## config.mk

```make
export PLATFORM = ihp-sg13g2
export DESIGN_NAME = sr_bank_ctrl
export DESIGN_NICKNAME = d
export VERILOG_FILES = /design/src/rtl/sr_bank_ctrl_pkg.sv /design/src/rtl/sr_bank_ctrl_cell.sv /design/src/rtl/sr_bank_ctrl.sv
export SDC_FILE = /design/constraint.sdc
export NUM_CORES = 1
export LEC_CHECK = 0
export BUFFER_PORTS_ARGS = -buffer_cell sg13g2_buf_1
export CORE_MARGIN = 30
export CORE_UTILIZATION = 58
export CTS_BUF_LIST = sg13g2_buf_8
export CTS_CLUSTER_SIZE = 7
export DETAILED_ROUTE_END_ITERATION = 12
export GPL_TIMING_DRIVEN = 0
export PLACE_DENSITY_LB_ADDON = 0.05
export SLEW_MARGIN = 20
export SYNTH_ARGS = -nofsm -noshare
export SYNTH_HDL_FRONTEND = slang
export SYNTH_HIERARCHICAL = 1
export SYNTH_SLANG_ARGS = --single-unit
export TNS_END_PERCENT = 10
```

## constraint.sdc

```tcl
create_clock -name clk -period 2.25 [get_ports clk]
set_input_delay 0.3375 -clock clk [delete_from_list [all_inputs] [get_ports clk]]
set_output_delay 0.3375 -clock clk [all_outputs]
set_load 0.01 [all_outputs]
```

## src/rtl/sr_bank_ctrl_pkg.sv

```systemverilog
// Shared definitions for the SR flag bank controller.
//   state_t : controller FSM states (IDLE -> DRIVE -> RELEASE -> IDLE)
//   OP_SET  : opcode driving the cell's s input
//   OP_RST  : opcode driving the cell's r input
package sr_bank_ctrl_pkg;

   typedef enum logic [1:0] {
      ST_IDLE    = 2'd0,
      ST_DRIVE   = 2'd1,
      ST_RELEASE = 2'd2
   } state_t;

   localparam logic OP_SET = 1'b1;
   localparam logic OP_RST = 1'b0;

endpackage

```

## src/rtl/sr_bank_ctrl_cell.sv

```systemverilog
// sr_cell: one clocked SR flag.
//   clk, rst : clock, async active-high reset (q -> 0)
//   s, r     : set / reset request, sampled on rising edge
//   q        : flag value
// s=r=1 holds the current value; the controller never produces it, but the
// cell stays well defined if it ever did.
module sr_cell (
   input  logic clk,
   input  logic rst,
   input  logic s,
   input  logic r,
   output logic q
);

   always_ff @(posedge clk or posedge rst) begin
      if (rst)            q <= 1'b0;
      else if (s && !r)   q <= 1'b1;
      else if (r && !s)   q <= 1'b0;
   end

endmodule

```

## src/rtl/sr_bank_ctrl.sv

```systemverilog
// sr_bank_ctrl: round-robin arbiter + sequencer for a bank of SR flag cells.
// One command is granted at a time; the target cell's s or r is held for HOLD
// cycles, then a one-cycle RELEASE reports completion.
//   clk, rst : clock, async active-high reset
//   req      : per-requester level request
//   op       : per-requester opcode (1 = set, 0 = reset)
//   idx      : per-requester flag index, requester i at [i*IDXW +: IDXW]
//   gnt      : one-hot grant pulse
//   done     : completion pulse, done_id = flag index of that command
//   err      : pulses with gnt when the granted index is >= NFLAG
//   busy     : high whenever the controller is not idle
//   q        : flag cell outputs
module sr_bank_ctrl
   import sr_bank_ctrl_pkg::*;
#(
   parameter int NREQ  = 4,
   parameter int NFLAG = 6,
   parameter int IDXW  = 3,
   parameter int HOLD  = 2
) (
   input  logic                 clk,
   input  logic                 rst,
   input  logic [NREQ-1:0]      req,
   input  logic [NREQ-1:0]      op,
   input  logic [NREQ*IDXW-1:0] idx,
   output logic [NREQ-1:0]      gnt,
   output logic                 done,
   output logic [IDXW-1:0]      done_id,
   output logic                 err,
   output logic                 busy,
   output logic [NFLAG-1:0]     q
);

   localparam int PW = (NREQ > 1) ? $clog2(NREQ) : 1;
   localparam int CW = (HOLD > 1) ? $clog2(HOLD + 1) : 1;

   state_t              state, state_n;
   logic [PW-1:0]       ptr, ptr_n;
   logic [CW-1:0]       cnt, cnt_n;
   logic                op_q, op_n;
   logic [IDXW-1:0]     idx_q, idx_n;
   logic [NREQ-1:0]     gnt_n;
   logic                done_n, err_n;
   logic [IDXW-1:0]     done_id_n;

   logic [NREQ-1:0][IDXW-1:0] idx_a;
   logic                      found;
   logic [PW-1:0]             win;
   logic [NFLAG-1:0]          s, r;

   assign idx_a = idx;

   // Round-robin pick: first requester at or after ptr, wrapping.
   always_comb begin
      found = 1'b0;
      win   = '0;
      for (int k = 0; k < NREQ; k++) begin
         int            jn;
         logic [PW-1:0] jp;
         jn = int'(ptr) + k;
         if (jn >= NREQ) jn = jn - NREQ;
         jp = PW'(jn);
         if (!found && req[jp]) begin
            found = 1'b1;
            win   = jp;
         end
      end
   end

   always_comb begin
      state_n   = state;
      ptr_n     = ptr;
      cnt_n     = cnt;
      op_n      = op_q;
      idx_n     = idx_q;
      gnt_n     = '0;
      err_n     = 1'b0;
      done_n    = 1'b0;
      done_id_n = done_id;
      case (state)
         ST_IDLE: begin
            if (found) begin
               op_n       = op[win];
               idx_n      = idx_a[win];
               gnt_n[win] = 1'b1;
               err_n      = ({1'b0, idx_a[win]} >= (IDXW+1)'(NFLAG));
               ptr_n      = (int'(win) == NREQ - 1) ? '0 : win + 1'b1;
               cnt_n      = CW'(HOLD - 1);
               state_n    = ST_DRIVE;
            end
         end
         ST_DRIVE: begin
            // cnt counts down remaining DRIVE cycles; 0 means this is the last.
            if (cnt == '0) begin
               state_n   = ST_RELEASE;
               done_n    = 1'b1;
               done_id_n = idx_q;
            end else begin
               cnt_n = cnt - 1'b1;
            end
         end
         ST_RELEASE: state_n = ST_IDLE;
         default:    state_n = ST_IDLE;
      endcase
   end

   always_ff @(posedge clk or posedge rst) begin
      if (rst) begin
         state   <= ST_IDLE;
         ptr     <= '0;
         cnt     <= '0;
         op_q    <= OP_RST;
         idx_q   <= '0;
         gnt     <= '0;
         err     <= 1'b0;
         done    <= 1'b0;
         done_id <= '0;
         busy    <= 1'b0;
      end else begin
         state   <= state_n;
         ptr     <= ptr_n;
         cnt     <= cnt_n;
         op_q    <= op_n;
         idx_q   <= idx_n;
         gnt     <= gnt_n;
         err     <= err_n;
         done    <= done_n;
         done_id <= done_id_n;
         busy    <= (state_n != ST_IDLE);
      end
   end

   // Only the addressed cell is driven, and only one of s/r; an out-of-range
   // index matches no cell so nothing is driven.
   always_comb begin
      s = '0;
      r = '0;
      if (state == ST_DRIVE) begin
         for (int k = 0; k < NFLAG; k++) begin
            if (idx_q == IDXW'(k)) begin
               s[k] = (op_q == OP_SET);
               r[k] = (op_q == OP_RST);
            end
         end
      end
   end

   for (genvar k = 0; k < NFLAG; k++) begin : g_cell
      sr_cell u_cell (
         .clk (clk),
         .rst (rst),
         .s   (s[k]),
         .r   (r[k]),
         .q   (q[k])
      );
   end

endmodule
```

=== Yosys cells after proc, flatten, opt, wreduce, memory -nomap -nowiden ===
Index checks and enable logic that the tools add are counted.

* Bits of input ports: 22
* Bits in latches: 0
* Memory bits (writable): 0
* Register bits after elaboration: 26
* Memories kept: 0
* Bits in read-only memories: 0

* Order comparisons: 11
* Equal/unequal tests: 9
* Add/subtract/negate cells: 9
* Bitwise logic cells: 1
* Shift-type cells: 0
* $mul: 0
* Muxes and demuxes: 65
* Reduce and logical (&&, ||, !) cells: 45
* Divide/modulo/power cells: 0

{| class="wikitable"
|+ Operators by type and width
! kind !! count
|-
| $mux W1 || 38
|-
| $mux W2 || 13
|-
| $logic_and A1 B1 Y1 || 16
|-
| $reduce_bool A2 Y1 || 8
|-
| $logic_not A1 Y1 || 15
|-
| $lt A2 B3 Y1 const B || 5
|-
| $ge A3 B3 Y1 const B || 4
|-
| $mux W6 || 2
|-
| $bmux W1 S2 || 5
|-
| $sub A2 B1 Y2 const B || 5
|-
| $mux W4 || 2
|-
| $pmux W2 S2 || 2
|-
| $add A2 B2 Y3 const B || 2
|-
| $bmux W3 S2 || 1
|-
| $eq A3 B2 Y1 const B || 2
|-
| $eq A3 B3 Y1 const B || 2
|-
| $eq A2 B1 Y1 const B || 2
|-
| $logic_not A2 Y1 || 2
|-
| $ne A2 B2 Y1 const B || 2
|-
| $reduce_and A2 Y1 || 2
|-
| $add A2 B1 Y3 const B || 1
|-
| $eq A3 B1 Y1 const B || 1
|-
| $ge A2 B3 Y1 const B || 1
|-
| $logic_not A3 Y1 || 1
|-
| 6 further kinds || 6
|}

=== Depth between registers and ports, before layout ===
Gate-level depths: netlist of run 1.

* Word-level depth: 20
* Depth in mapped cells: 7
* Depth with buffers taken out: 6

=== Hierarchy ===
The synthesis of run 1 kept the hierarchy.

{| class="wikitable"
|+ By module, submodules not included
! module !! sequential area each (µm²) !! cells an instance !! area each (µm²) !! instances
|-
| sr_bank_ctrl || 930.8 || 109 || 1854.2 || 1
|-
| sr_cell || 49.0 || 5 || 85.3 || 6
|}

=== Least setup slack after synthesis of run 1 ===
No wires, ideal clock.

* Path type: input -> register
* Start point: input req[0]
* End point: register idx_q[1]
* Data arrival time: 1.168 ns
* Setup slack: 0.961 ns
* Cell stages on the path: 7
* Data required time: 2.130 ns
* Path through: nor2b_2 > nor3_1 > o21ai_1 > buf_8 > mux2_2 > a22oi_1 > nand2_1

* Word-level cells in the longest chain between the ends: 14
* Elaborated cells on any way between the ends: 25

{| class="wikitable"
|+ Ends and longest elaborated chain
! element !! line !! RTL
|-
| from (decl) || sr_bank_ctrl.sv:23 || <nowiki>input logic [NREQ-1:0] req,</nowiki>
|-
| $bmux W1 S2 || sr_bank_ctrl.sv:63 || <nowiki>if (!found && req[jp]) begin</nowiki>
|-
| $mux W1 (not written as such) || sr_bank_ctrl.sv:63 ||
|-
| $mux W1 || sr_bank_ctrl.sv:63 ||
|-
| $logic_not A1 Y1 || sr_bank_ctrl.sv:63 ||
|-
| $logic_and A1 B1 Y1 || sr_bank_ctrl.sv:63 ||
|-
| $mux W1 || sr_bank_ctrl.sv:63 ||
|-
| $logic_not A1 Y1 || sr_bank_ctrl.sv:63 ||
|-
| $logic_and A1 B1 Y1 || sr_bank_ctrl.sv:63 ||
|-
| $mux W1 || sr_bank_ctrl.sv:63 ||
|-
| $logic_not A1 Y1 || sr_bank_ctrl.sv:63 ||
|-
| $logic_and A1 B1 Y1 || sr_bank_ctrl.sv:63 ||
|-
| $mux W2 || sr_bank_ctrl.sv:63 ||
|-
| $bmux W3 S2 || sr_bank_ctrl.sv:84 || <nowiki>idx_n = idx_a[win];</nowiki>
|-
| $mux W3 (not written as such) || sr_bank_ctrl.sv:84 ||
|-
| to (signal assigned) || sr_bank_ctrl.sv:124 || <nowiki>idx_q <= idx_n;</nowiki>
|-
| to (decl) || sr_bank_ctrl.sv:41 || <nowiki>logic [IDXW-1:0] idx_q, idx_n;</nowiki>
|}

Several ways; a longest one is shown, not always the timed one. The select of a mux whose other input is x is not followed.
A chain may end at the register's enable or synchronous reset.

=== Worst setup path after layout of run 1 ===
Same ends and word-level chain as after synthesis.

==> summary.txt, run 1 <==
Die
  – Die height: 123.9 µm
  – Die area: roughly 0.015 mm²
  – Io pins: 38
  – Die width: ~120 µm
  – CORE AREA: 0.003832 mm²
  – Initial core utilization: roughly 62%
  – # rows: 16
  – Tapcells: 0

Synth
  – Distinct cell type count of the synthesized netlist: 28
  – Syn_area_per_cell: ~17 µm²
  – Cells after Synth: 139
  – Largest family of logic cells by synthesized area: simple AND/OR/NAND/NOR gates
  – Simple-gate share of the synthesized area: between 20% and 30%
  – Post-Syn Area: 0.002366 mm²
  – Synthesized Nets: ~160
  – Seq/Total Area, Yosys: about half
  – Post-synthesis compound-gate area fraction: between 10% and 20%
  – YS warnings: 9
  – Xor-xnor portion of the synthesized cell area: less than 1%
  – #FFs+latches synth: 25
  – Mux cell area share after synthesis: between 8 and 9%

Clocking
  – Clock transition at the registers of the reported paths: 0.03 ns
  – CTS tree: built
  – Total CTS buffers: 5
  – CTS max path bufs: 2
  – Htree depth: 2
  – CTS root buf: buf_8
  – # hold bufs at CTS: 0
  – Clock sinks: 25
  – Post-cts resize count: 0
  – Setup bufs post-CTS: 0
  – Worst-Skew Late Latency: 0.14 ns

Timing
  – Max-fanout violation count: 0
  – Fin crit share: a little over two thirds
  – Tmin final: 1.563 ns
  – Fin. Hold Viols: 0
  – Final hold slack: a little over 0.3 ns
  – F_max: between 600 and 700 MHz
  – Slew HR: 87.75%
  – Pins Over Slew Limit: 0
  – Clk_skew: 0.001064 ns
  – Final setup violating endpoints: 0
  – Setup TNS: 0 ns
  – Tightest Pin Transition: 0.3071 ns
  – Fin worst setup slack: 0.6873 ns
  – RSZ-0062 raised after global routing: no

Run
  – Max cap viols: 0

Place
  – Post-Place Worst Slack: ~0.55 ns
  – Post-DP HPWL: ~3900 µm
  – Post-placement cell area: 0.002671 mm²
  – GPL Wtd Cong: about 0.55
  – I/O Buffers: 37
  – Post-Place Cells: 181

Routing
  – Pre-Repair DR Iteration Count: 4
  – Post-Route WL: around 4500 µm
  – WL/cell: 23.81 µm
  – Final ANT Viol Nets: 0
  – 1st-iter DRT viols: just over 60
  – DRC Markers: 0
  – Vias/cell: between 5 and 6
  – DR vias: around 1,100

Run status
  – Outcome: completed

Hold path
  – Hold Path Origin: g_cell[5].u_cell/q
  – Min-Delay Path Class: reg2reg

Pwr
  – Final Power: between 1.5 and 2 mW
  – Total power per unit cell area: around 640 mW/mm²
  – Lkg Pwr: 79.60 nW
  – IR drop worst, VDD: about 5800 µV

Worst setup path
  – Critical path's slowest cell: o21ai_1
  – Worst Path Required: roughly 2.3 ns
  – CP Launch Type: primary input
  – Crit path from: req[0]
  – Critical path endpoint category: flip-flop
  – CP Max Fanout: 8
  – CP dominant cell by count: buf_1
  – CP Cell Sequence: buf_1 -> nor2b_2 -> nor3_1 -> o21ai_1 -> buf_8 -> buf_1 -> mux2_2 -> a22oi_1 -> nand2_1
  – R2r startpoint: ptr[0]
  – Buf/Inv on CP: 3
  – CP delay by family, top: buffers and inverters
  – Critical path class: in2reg
  – Slowest stage delay, CP: about 0.26 ns
  – Worst EP arrival: approximately 1.6 ns

Global route
  – First-pass GRT wire length: between 7000 and 8000 µm
  – Global route total overflow: 0
  – Largest net degree at the start of global routing: 9
  – Vias in the first global route: ~1,100
  – GRT Total Usage: a little over 4%
  – Antenna violations before repair: 0

Layout
  – Layout area overhead: 18.56%
  – Share of cells above drive strength 1: between 8 and 9%
  – Post-route cell area: approximately 0.0028 mm²
  – Final core utilization: 73.20%
  – # diodes: 0
  – Filler Cells Inserted: 188
  – Post-Layout Cell Count: around 190
  – Layout net count: 210
[cell usage after synthesis]
cell type  number  share of area (%)
or2_1           1               0.38
buf_8           1                1.0
nand2_1        12                3.7
xnor2_1         1               0.61
nor2b_2         1               0.54
buf_1           2               0.61
inv_2           1               0.31
dfrbpq_1       25                 52
inv_1          13                3.0
a221oi_1        1               0.61
nor2b_1         9                3.5
mux2_2          5                4.2
or3_1           1               0.54
and2_1          2               0.77
or2_2           1               0.46
nand2b_1       10                3.8
nor2_1         13                4.0
mux2_1          6                4.6
nor3_1          3                1.2
a21oi_1         3                1.2
nor4_1          5                2.3
a22oi_1         4                1.8
nand2_2         1               0.46
a21oi_2         1               0.61
a21o_1          7                3.8
o21ai_1         7                2.7
buf_4           1               0.61
nand3b_1        2                1.1
[kinds of logic (layout without fill, tap and decap cells)]
group	count (synthesis)	after routing
multiplexers	11	11
XOR/XNOR	1	1
flip-flops	25	25
buffers and inverters	18	68
AO/OA/AOI/OAI	23	23
AND/OR/NAND/NOR	61	61
[path summary, 6_finish.rpt]
kind                                       to  slack [ns]  cells past startpoint
setup / recovery                     idx_q[1]        0.69                      9
hold / removal             g_cell[5].u_cell/q        0.30                      1
setup reg to reg                     idx_q[1]        0.81                      8
hold reg to reg            g_cell[5].u_cell/q        0.30                      1
max in group asynchronous            idx_q[2]        1.27                      4
min in group asynchronous  g_cell[2].u_cell/q        0.48                      2
[sequential cells by signal, indices dropped and copies added (netlist names)]
name             count
busy                 1
cnt                  2
done                 1
done_id              3
err                  1
g_cell.u_cell/q      6
gnt                  4
idx_q                3
op_q                 1
ptr                  2
state                1
[report_power, final]
part	total [mW]	internal [mW]	switching, mW
clock network	0.268	0.168	0.0997
registers	0.957	0.871	0.0858
logic	0.574	0.276	0.298
total	1.80	1.31	0.484
[metal layers]
layer / global-route usage (%) / wire [µm]
Metal2: 9.560 / 2219
Metal3: 7.167 / 2215
Metal4: 0 / 65
Metal5: 0 / 0
[cell type report]
| type | count | area (µm²) | share of cell area [%] |
|---|---|---|---|
| Buffer | 4 | 52.62 | 1.876 |
| Clock buffer | 5 | 117.9 | 4.204 |
| Clock inverter | 3 | 16.33 | 0.5821 |
| Inverter | 14 | 78.02 | 2.781 |
| Multi-Input combinational cell | 96 | 1011 | 36.03 |
| Sequential cell | 25 | 1225 | 43.66 |
| Timing Repair Buffer | 42 | 304.8 | 10.87 |
[cell usage in the layout (no fill, tap or decap)]
cell,n
buf_1,44
dfrbpq_1,25
inv_1,16
nor2_1,13
nand2_1,12
nand2b_1,10
nor2b_1,9
a21o_1,7
o21ai_1,7
buf_8,6
mux2_1,6
nor4_1,5
mux2_2,5
a22oi_1,4
nor3_1,3
a21oi_1,3
nand3b_1,2
and2_1,2
or2_2,1
or3_1,1
nor2b_2,1
buf_4,1
inv_2,1
a221oi_1,1
xnor2_1,1
or2_1,1
nand2_2,1
a21oi_2,1
(Power assumes the default switching activity.)
==> run 2, diff against run 1 <==
--- a/config.mk
+++ b/config.mk
@@ -7,7 +7,7 @@
 export LEC_CHECK = 0
 export BUFFER_PORTS_ARGS = -buffer_cell sg13g2_buf_1
 export CORE_MARGIN = 30
-export CORE_UTILIZATION = 58
+export CORE_UTILIZATION = 54
 export CTS_BUF_LIST = sg13g2_buf_8
 export CTS_CLUSTER_SIZE = 7
 export DETAILED_ROUTE_END_ITERATION = 12
==> constraint.sdc (replaced) <==
create_clock -name clk -period 1.5 [get_ports clk]
set_input_delay 0.225 -clock clk [delete_from_list [all_inputs] [get_ports clk]]
set_output_delay 0.225 -clock clk [all_outputs]
set_load 0.01 [all_outputs]
==> run 2 against run 1 <==
Net effect: final cell count rose by 0.53%; setup slack got worse by 0.53 ns; core utilization fell by 6.6 points; hold slack got worse by 0.0049 ns; flip-flop and latch count did not move; clock power rose by 52%; routed wire length barely moved; via count rose by 0.84%; sequential power rose by 49%; global-route usage fell by 0.15 points; register-to-register slack got worse by 0.62 ns; non-clock buffer count rose by 1; critical path type unchanged.
==> summary.txt, run 2 (synthesis gave the netlist of run 1 again) <==
Layout
  – # diodes: 0
  – Post-route cell area: roughly 0.0028 mm²
  – Layout net count: roughly 210
  – Reg with most FFs: g_cell.u_cell/q
  – Largest regs: g_cell.u_cell/q x6, gnt x4
  – Share of cells above drive strength 1: 8.947%
  – Filler Cells Inserted: between 200 and 250
  – Post-Layout Cell Count: 190
  – Max reg flops: 6
  – Most common cell after layout, fill and taps aside: buf_1
  – Most frequent cells in the layout: 45 x buf_1, 25 x dfrbpq_1, 16 x inv_1, 13 x nor2_1, 12 x nand2_1
  – Layout area overhead: 18.87%

Timing
  – Tightest Pin Transition: ~0.23 ns
  – Final setup violating endpoints: 0
  – Fin. Hold Viols: 0
  – Fin crit share: around nine tenths
  – Max-fanout violation count: 0
  – Fin worst setup slack: ~0.16 ns
  – Clk_skew: around 0.0017 ns
  – RSZ-0062 raised after global routing: no
  – Tmin final: around 1.3 ns
  – F_max: 745.3 MHz
  – Slew HR: about nine tenths
  – Pins Over Slew Limit: 0

Worst setup path
  – CP Cell Sequence: buf_1 -> nor2b_2 -> nor3_1 -> o21ai_1 -> buf_8 -> buf_1 -> mux2_2 -> a22oi_1 -> nand2_1
  – Worst Path Required: approximately 1.5 ns
  – CP dominant cell by count: buf_1
  – Critical path endpoint category: flip-flop
  – Worst EP arrival: around 1.4 ns
  – Critical path's slowest cell: mux2_2
  – CP Max Fanout: 8
  – Critical path class: in2reg
  – CP Launch Type: primary input
  – Slowest stage delay, CP: ~0.24 ns

Place
  – GPL Wtd Cong: ~0.57
  – Post-Place Cells: between 150 and 200
  – Post-Place Worst Slack: -0.1022 ns
  – Post-DP HPWL: ~3800 µm
  – Post-placement cell area: between 0.002 and 0.003 mm²
  – I/O Buffers: 37

Clocking
  – CTS tree: built
  – Htree depth: 2
  – Clock transition at the registers of the reported paths: 0.03 ns
  – Clock sinks: 25
  – Total CTS buffers: 5
  – Post-cts resize count: 0
  – Worst-Skew Late Latency: around 0.14 ns
  – CTS root buf: buf_8
  – CTS max path bufs: 2

Die
  – Tapcells: 0
  – Die area: between 0.015 and 0.02 mm²
  – CORE AREA: roughly 0.0042 mm²
  – Die width: approximately 130 µm
  – Initial core utilization: between 50% and 60%
  – # rows: 17
  – Io pins: 38
  – Die height: around 130 µm

Run
  – Max cap viols: 0

Pwr
  – Total power per unit cell area: about 960 mW/mm²
  – Switching Fraction: between 20% and 30%
  – Seq pwr share: between 50% and 60%
  – Lkg Pwr: slightly above 100 nW
  – Switching power: 711.9 µW
  – P_int: a little under 2 mW
  – Clock share of power: between 15 and 20%
  – IR drop worst, VDD: 7197 µV
  – Comb power frac: approximately a third

Routing
  – DR vias: 1,079
  – DRC Markers: 0
  – Pre-Repair DR Iteration Count: 4
  – Vias/cell: 5.679
  – Post-Route WL: between 4000 and 5000 µm
  – Final ANT Viol Nets: 0
  – WL/cell: 23.69 µm
  – 1st-iter DRT viols: 64

Run status
  – Outcome: completed

Global route
  – Vias in the first global route: ~1,100
  – First-pass GRT wire length: approximately 7000 µm
  – GRT Total Usage: 3.966%
  – Global route total overflow: 0
  – Antenna violations before repair: 0
  – Largest net degree at the start of global routing: 9

Hold path
  – Min-Delay Path Class: reg2reg
run 2: cell types whose count changed in the layout (fill, tap and decap cells not counted), sizes merged:
cell,previous run,this run
buf,51,52
run 2: cell type report:
type	instances	area [µm²]	area share [%]
repair buffers	43	312.1	11.10
inverters	14	78.02	2.774
multi-input cells	96	1011	35.94
flip-flops and latches	25	1225	43.55
plain buffers	4	52.62	1.871
clock inverters	3	16.33	0.5806
clock buffers	5	117.9	4.194
run 2: worst paths after layout:
| path | startpoint | end | slack [ns] | depth (start not counted) |
|---|---|---|---|---|
| setup reg to reg | ptr[0] | idx_q[1] | 0.19 | 8 |
| max in group asynchronous | rst | busy | 0.62 | 4 |
| hold / removal | cnt[1] | cnt[1] | 0.30 | 2 |
| hold reg to reg | cnt[1] | cnt[1] | 0.30 | 2 |
| setup / recovery | req[0] | idx_q[1] | 0.16 | 9 |
| min in group asynchronous | rst | g_cell[3].u_cell/q | 0.36 | 2 |
run 2: what timing repair did:
item | in CTS | in global routing
setup endpoints to repair | 0 | 2
hold buffers | 0 | 0
setup buffers | 0 | 1
run 2: per-layer routing:
metal / wire, µm / track usage (%) / part of all wire [%] / vias up
Metal2: 2294 / 9.367 / 51 / 474
Metal5: 0 / 0 / 0 / -
Metal1: - / - / - / 583
Metal4: 70 / 0 / 1.6 / 0
Metal3: 2137 / 6.752 / 47 / 22
run 2: worst max-delay path, delay by kind of cell:
kind                   cells  cell delay, ns
muxes                      1            0.24
and+or+nand+nor            3            0.25
AOI/OAI and AO/OA          2            0.26
buffers and inverters      3            0.39
run 2: metrics by stage:
| stage | hold slack [ns] | total power, mW | util (%) | TNS, ns |
|---|---|---|---|---|
| after global placement | 0.2781 | 2.260 | 62.34 | 0 |
| after CTS | 0.2996 | 2.717 | 66.38 | 0 |
| final | 0.2983 | 2.686 | 66.55 | 0 |
| after floorplan | 0.2610 | 2.030 | - | 0 |
| after global routing | 0.3176 | 2.854 | 66.55 | 0 |
| after detailed placement | 0.2912 | 2.308 | 63.20 | -0.2118 |
run 2: power groups by stage:
| stage | Combinational (mW) | Clock (mW) | Sequential (mW) |
|---|---|---|---|
| 2_1_floorplan | 0.580 | 0 | 1.45 |
| 3_3_place_gp | 0.824 | 0 | 1.44 |
| 3_5_place_dp | 0.865 | 0 | 1.44 |
| 4_1_cts | 0.866 | 0.416 | 1.44 |
| 5_1_grt | 0.956 | 0.439 | 1.46 |
| 6_report | 0.849 | 0.407 | 1.43 |
==> run 3, diff against run 2 <==
--- a/config.mk
+++ b/config.mk
@@ -7,7 +7,7 @@
 export LEC_CHECK = 0
 export BUFFER_PORTS_ARGS = -buffer_cell sg13g2_buf_1
 export CORE_MARGIN = 30
-export CORE_UTILIZATION = 54
+export CORE_UTILIZATION = 53
 export CTS_BUF_LIST = sg13g2_buf_8
 export CTS_CLUSTER_SIZE = 7
 export DETAILED_ROUTE_END_ITERATION = 12
@@ -16,6 +16,5 @@
 export SLEW_MARGIN = 20
 export SYNTH_ARGS = -nofsm -noshare
 export SYNTH_HDL_FRONTEND = slang
-export SYNTH_HIERARCHICAL = 1
 export SYNTH_SLANG_ARGS = --single-unit
 export TNS_END_PERCENT = 10
==> run 3 against run 2 <==
Net effect: hold slack gained 0.0089 ns; sequential power is essentially flat; maximum frequency decreased by 1.6%; cell area decreased by 5.3%; global-route usage is 0.061 points lower; flip-flop and latch count unchanged; setup slack got worse by 0.021 ns; sequential share of layout area rose by 2.4 points; non-clock buffer count up 7; die area decreased by 2.5%; critical path type unchanged; largest power group unchanged.
==> summary.txt, run 3 <==
Synth
  – Synth top area cells: dfrbpq_1 55%, mux2_1 15%, nand2_1 4.6%
  – YS warnings: 1
  – Yosys top cell by area: dfrbpq_1
  – #FFs+latches synth: 25
  – Cells after Synth: 117
  – Synth cell count leaders: 25 x dfrbpq_1, 18 x mux2_1, 14 x nand2_1
  – Post-synth top area share: 55.42%
  – Seq/Total Area, Yosys: 55.42%
  – Top_reg_cell synth: dfrbpq_1
  – Count leader, synth: dfrbpq_1
  – Synthesized Nets: between 100 and 150
  – Distinct cell type count of the synthesized netlist: 25
  – Post-Syn Area: ~0.0022 mm²
  – Syn_area_per_cell: around 19 µm²

Layout
  – Most frequent cells in the layout: 51 x buf_1, 25 x dfrbpq_1, 18 x mux2_1, 14 x nand2_1, 11 x inv_1
  – Post-route cell area: 0.002664 mm²
  – Most common cell after layout, fill and taps aside: buf_1
  – Layout net count: 190
  – Share of cells above drive strength 1: roughly 5.9%
  – Multi-input logic area: roughly 840 µm²
  – Largest regs: g_cell.u_cell.q x6, gnt x4
  – Reg with most FFs: g_cell.u_cell.q
  – Register Area: around 0.0012 mm²
  – Layout area overhead: 20.53%
  – # diodes: 0
  – Filler Cells Inserted: ~210
  – Max reg flops: 6

Hold path
  – Min-Delay Path Class: reg2reg
  – Hold Path Origin: cnt[1]

Pwr
  – Switching power: a little under 700 µW
  – IR drop worst, VDD: about 8500 µV
  – Lkg Pwr: approximately 110 nW
  – P_int: between 1.5 and 2 mW
  – Clock share of power: 15.2%
  – Comb power frac: 31.3%
  – Total power per unit cell area: between 1000 and 1500 mW/mm²
  – Seq pwr share: a little over half
  – Switching Fraction: between 20% and 30%

Routing
  – Vias/cell: ~5.5
  – Pre-Repair DR Iteration Count: 4
  – Final ANT Viol Nets: 0
  – 1st-iter DRT viols: 48
  – DRC Markers: 0
  – Post-Route WL: about 4200 µm
  – DR vias: ~930
  – WL/cell: 24.78 µm

Global route
  – Metal4 Usage GRT: 0%
  – GRT Total Usage: 3.904%
  – Largest net degree at the start of global routing: 9
  – First-pass GRT wire length: about 6600 µm
  – Grt Metal2 use: approximately 9%
  – GR Util Metal3: slightly below 7%
  – Global route total overflow: 0
  – Most Crowded Layer GR: Metal2
  – Vias in the first global route: a little under 1,000
  – Antenna violations before repair: 0

Die
  – CORE AREA: about 0.0041 mm²
  – Initial core utilization: a little over half
  – Die width: 124.6 µm
  – Die area: around 0.016 mm²
  – Tapcells: 0
  – # rows: 17
  – Die height: ~120 µm
  – Io pins: 38

Clocking
  – CTS max path bufs: 2
  – Clock sinks: 25
  – CTS root buf: buf_8
  – CTS tree: built
  – Total CTS buffers: 5
  – # hold bufs at CTS: 0
  – Clock transition at the registers of the reported paths: approximately 0.03 ns
  – Htree depth: 2
  – Worst-Skew Late Latency: approximately 0.14 ns
  – Post-cts resize count: 0
  – Setup bufs post-CTS: 0

Timing
  – RSZ-0062 raised after global routing: no
  – Final setup violating endpoints: 0
  – Fin crit share: between 90% and 100%
  – Max-fanout violation count: 0
  – Slew HR: 88.64%
  – Fin. Hold Viols: 0
  – Clk_skew: approximately 0.0017 ns
  – Tightest Pin Transition: 0.2847 ns
  – Pins Over Slew Limit: 0
  – Tmin final: ~1.4 ns
  – F_max: 733.6 MHz
  – Setup TNS: 0 ns

Worst setup path
  – Critical path class: in2reg
  – CP Launch Type: primary input
  – Crit path from: req[0]
  – Critical path's slowest cell: mux2_1
  – CP Max Fanout: 8
  – CP dominant cell by count: buf_1
  – CP delay by family, top: buffers and inverters
  – Slowest stage delay, CP: 0.20 ns
  – Critical path endpoint category: flip-flop
  – Worst Path Required: between 1.5 and 2 ns
  – Buf/Inv on CP: 4
  – CP Cell Sequence: buf_1 -> nor2b_1 -> nor3_1 -> o21ai_1 -> buf_4 -> buf_8 -> buf_1 -> mux2_1 -> a22oi_1 -> nand2_1
  – Worst EP arrival: 1.38 ns
  – R2r startpoint: ptr[0]

Place
  – Post-DP HPWL: 3526 µm
  – Post-placement cell area: ~0.0025 mm²
  – I/O Buffers: 37
  – GPL Wtd Cong: around 0.54

Run status
  – Outcome: completed

Run
  – Max cap viols: 0
==> run 3: cells by family (layout without fill, tap and decap cells) <==
group	Yosys count	count (layout)	synth area share, %
flops	25	25	55.42
compound gates	16	16	7.547
buf+inv	18	70	6.651
mux	18	18	14.78
xor+xnor	1	1	0.6569
simple gates	39	39	14.94
==> run 3: power groups by stage <==
stage                     Sequential, mW  Combinational (mW)  Clock (mW)
after global placement              1.43               0.809           0
after detailed placement            1.45               0.847           0
after CTS                           1.44               0.852       0.418
final                               1.43               0.838       0.406
after floorplan                     1.43               0.598           0
after global routing                1.47               0.928       0.451
==> run 3: per-layer routing <==
metal / up-vias / routed length, µm
Metal3: 16 / 2041
Metal4: 0 / 76
Metal1: 518 / -
Metal5: - / 0
Metal2: 394 / 2069
==> run 3: worst min-delay path, cell delays in order, from the launching register on <==
cell      delay, ns
dfrbpq_1       0.18
inv_1          0.06
nor2_1         0.04
==> run 3: final timing paths <==
path                                           end  slack [ns]  cells after the start
worst max-delay path                          op_q        0.14                     10
worst min-delay path                        cnt[1]        0.31                      2
worst max register to register                op_q        0.14                      9
worst min register to register              cnt[1]        0.31                      2
max in group asynchronous                   gnt[2]        0.82                      4
min in group asynchronous       g_cell[3].u_cell.q        0.53                      4
==> run 3: stage by stage <==
step                      setup WS [ns]  hold WS [ns]  power, mW  util, %  std cells
final                            0.1368        0.3072      2.678    64.44        169
after detailed placement        0.02956        0.2983      2.294    61.19        161
after global routing            0.07668        0.3237      2.845    64.44        169
after CTS                        0.1437        0.3079      2.712    64.44        169
after floorplan                  0.4234        0.2666      2.029        -        117
after global placement           0.2221        0.2788      2.244    59.96        154
==> run 3: layout make-up <==
type	count	share of cell area, %
buffer	10	3.883
clock buffer	5	4.428
clock inverter	3	0.6131
inverter	8	1.635
multi-input combinational	74	31.47
sequential	25	45.98
timing repair buffer	44	11.99
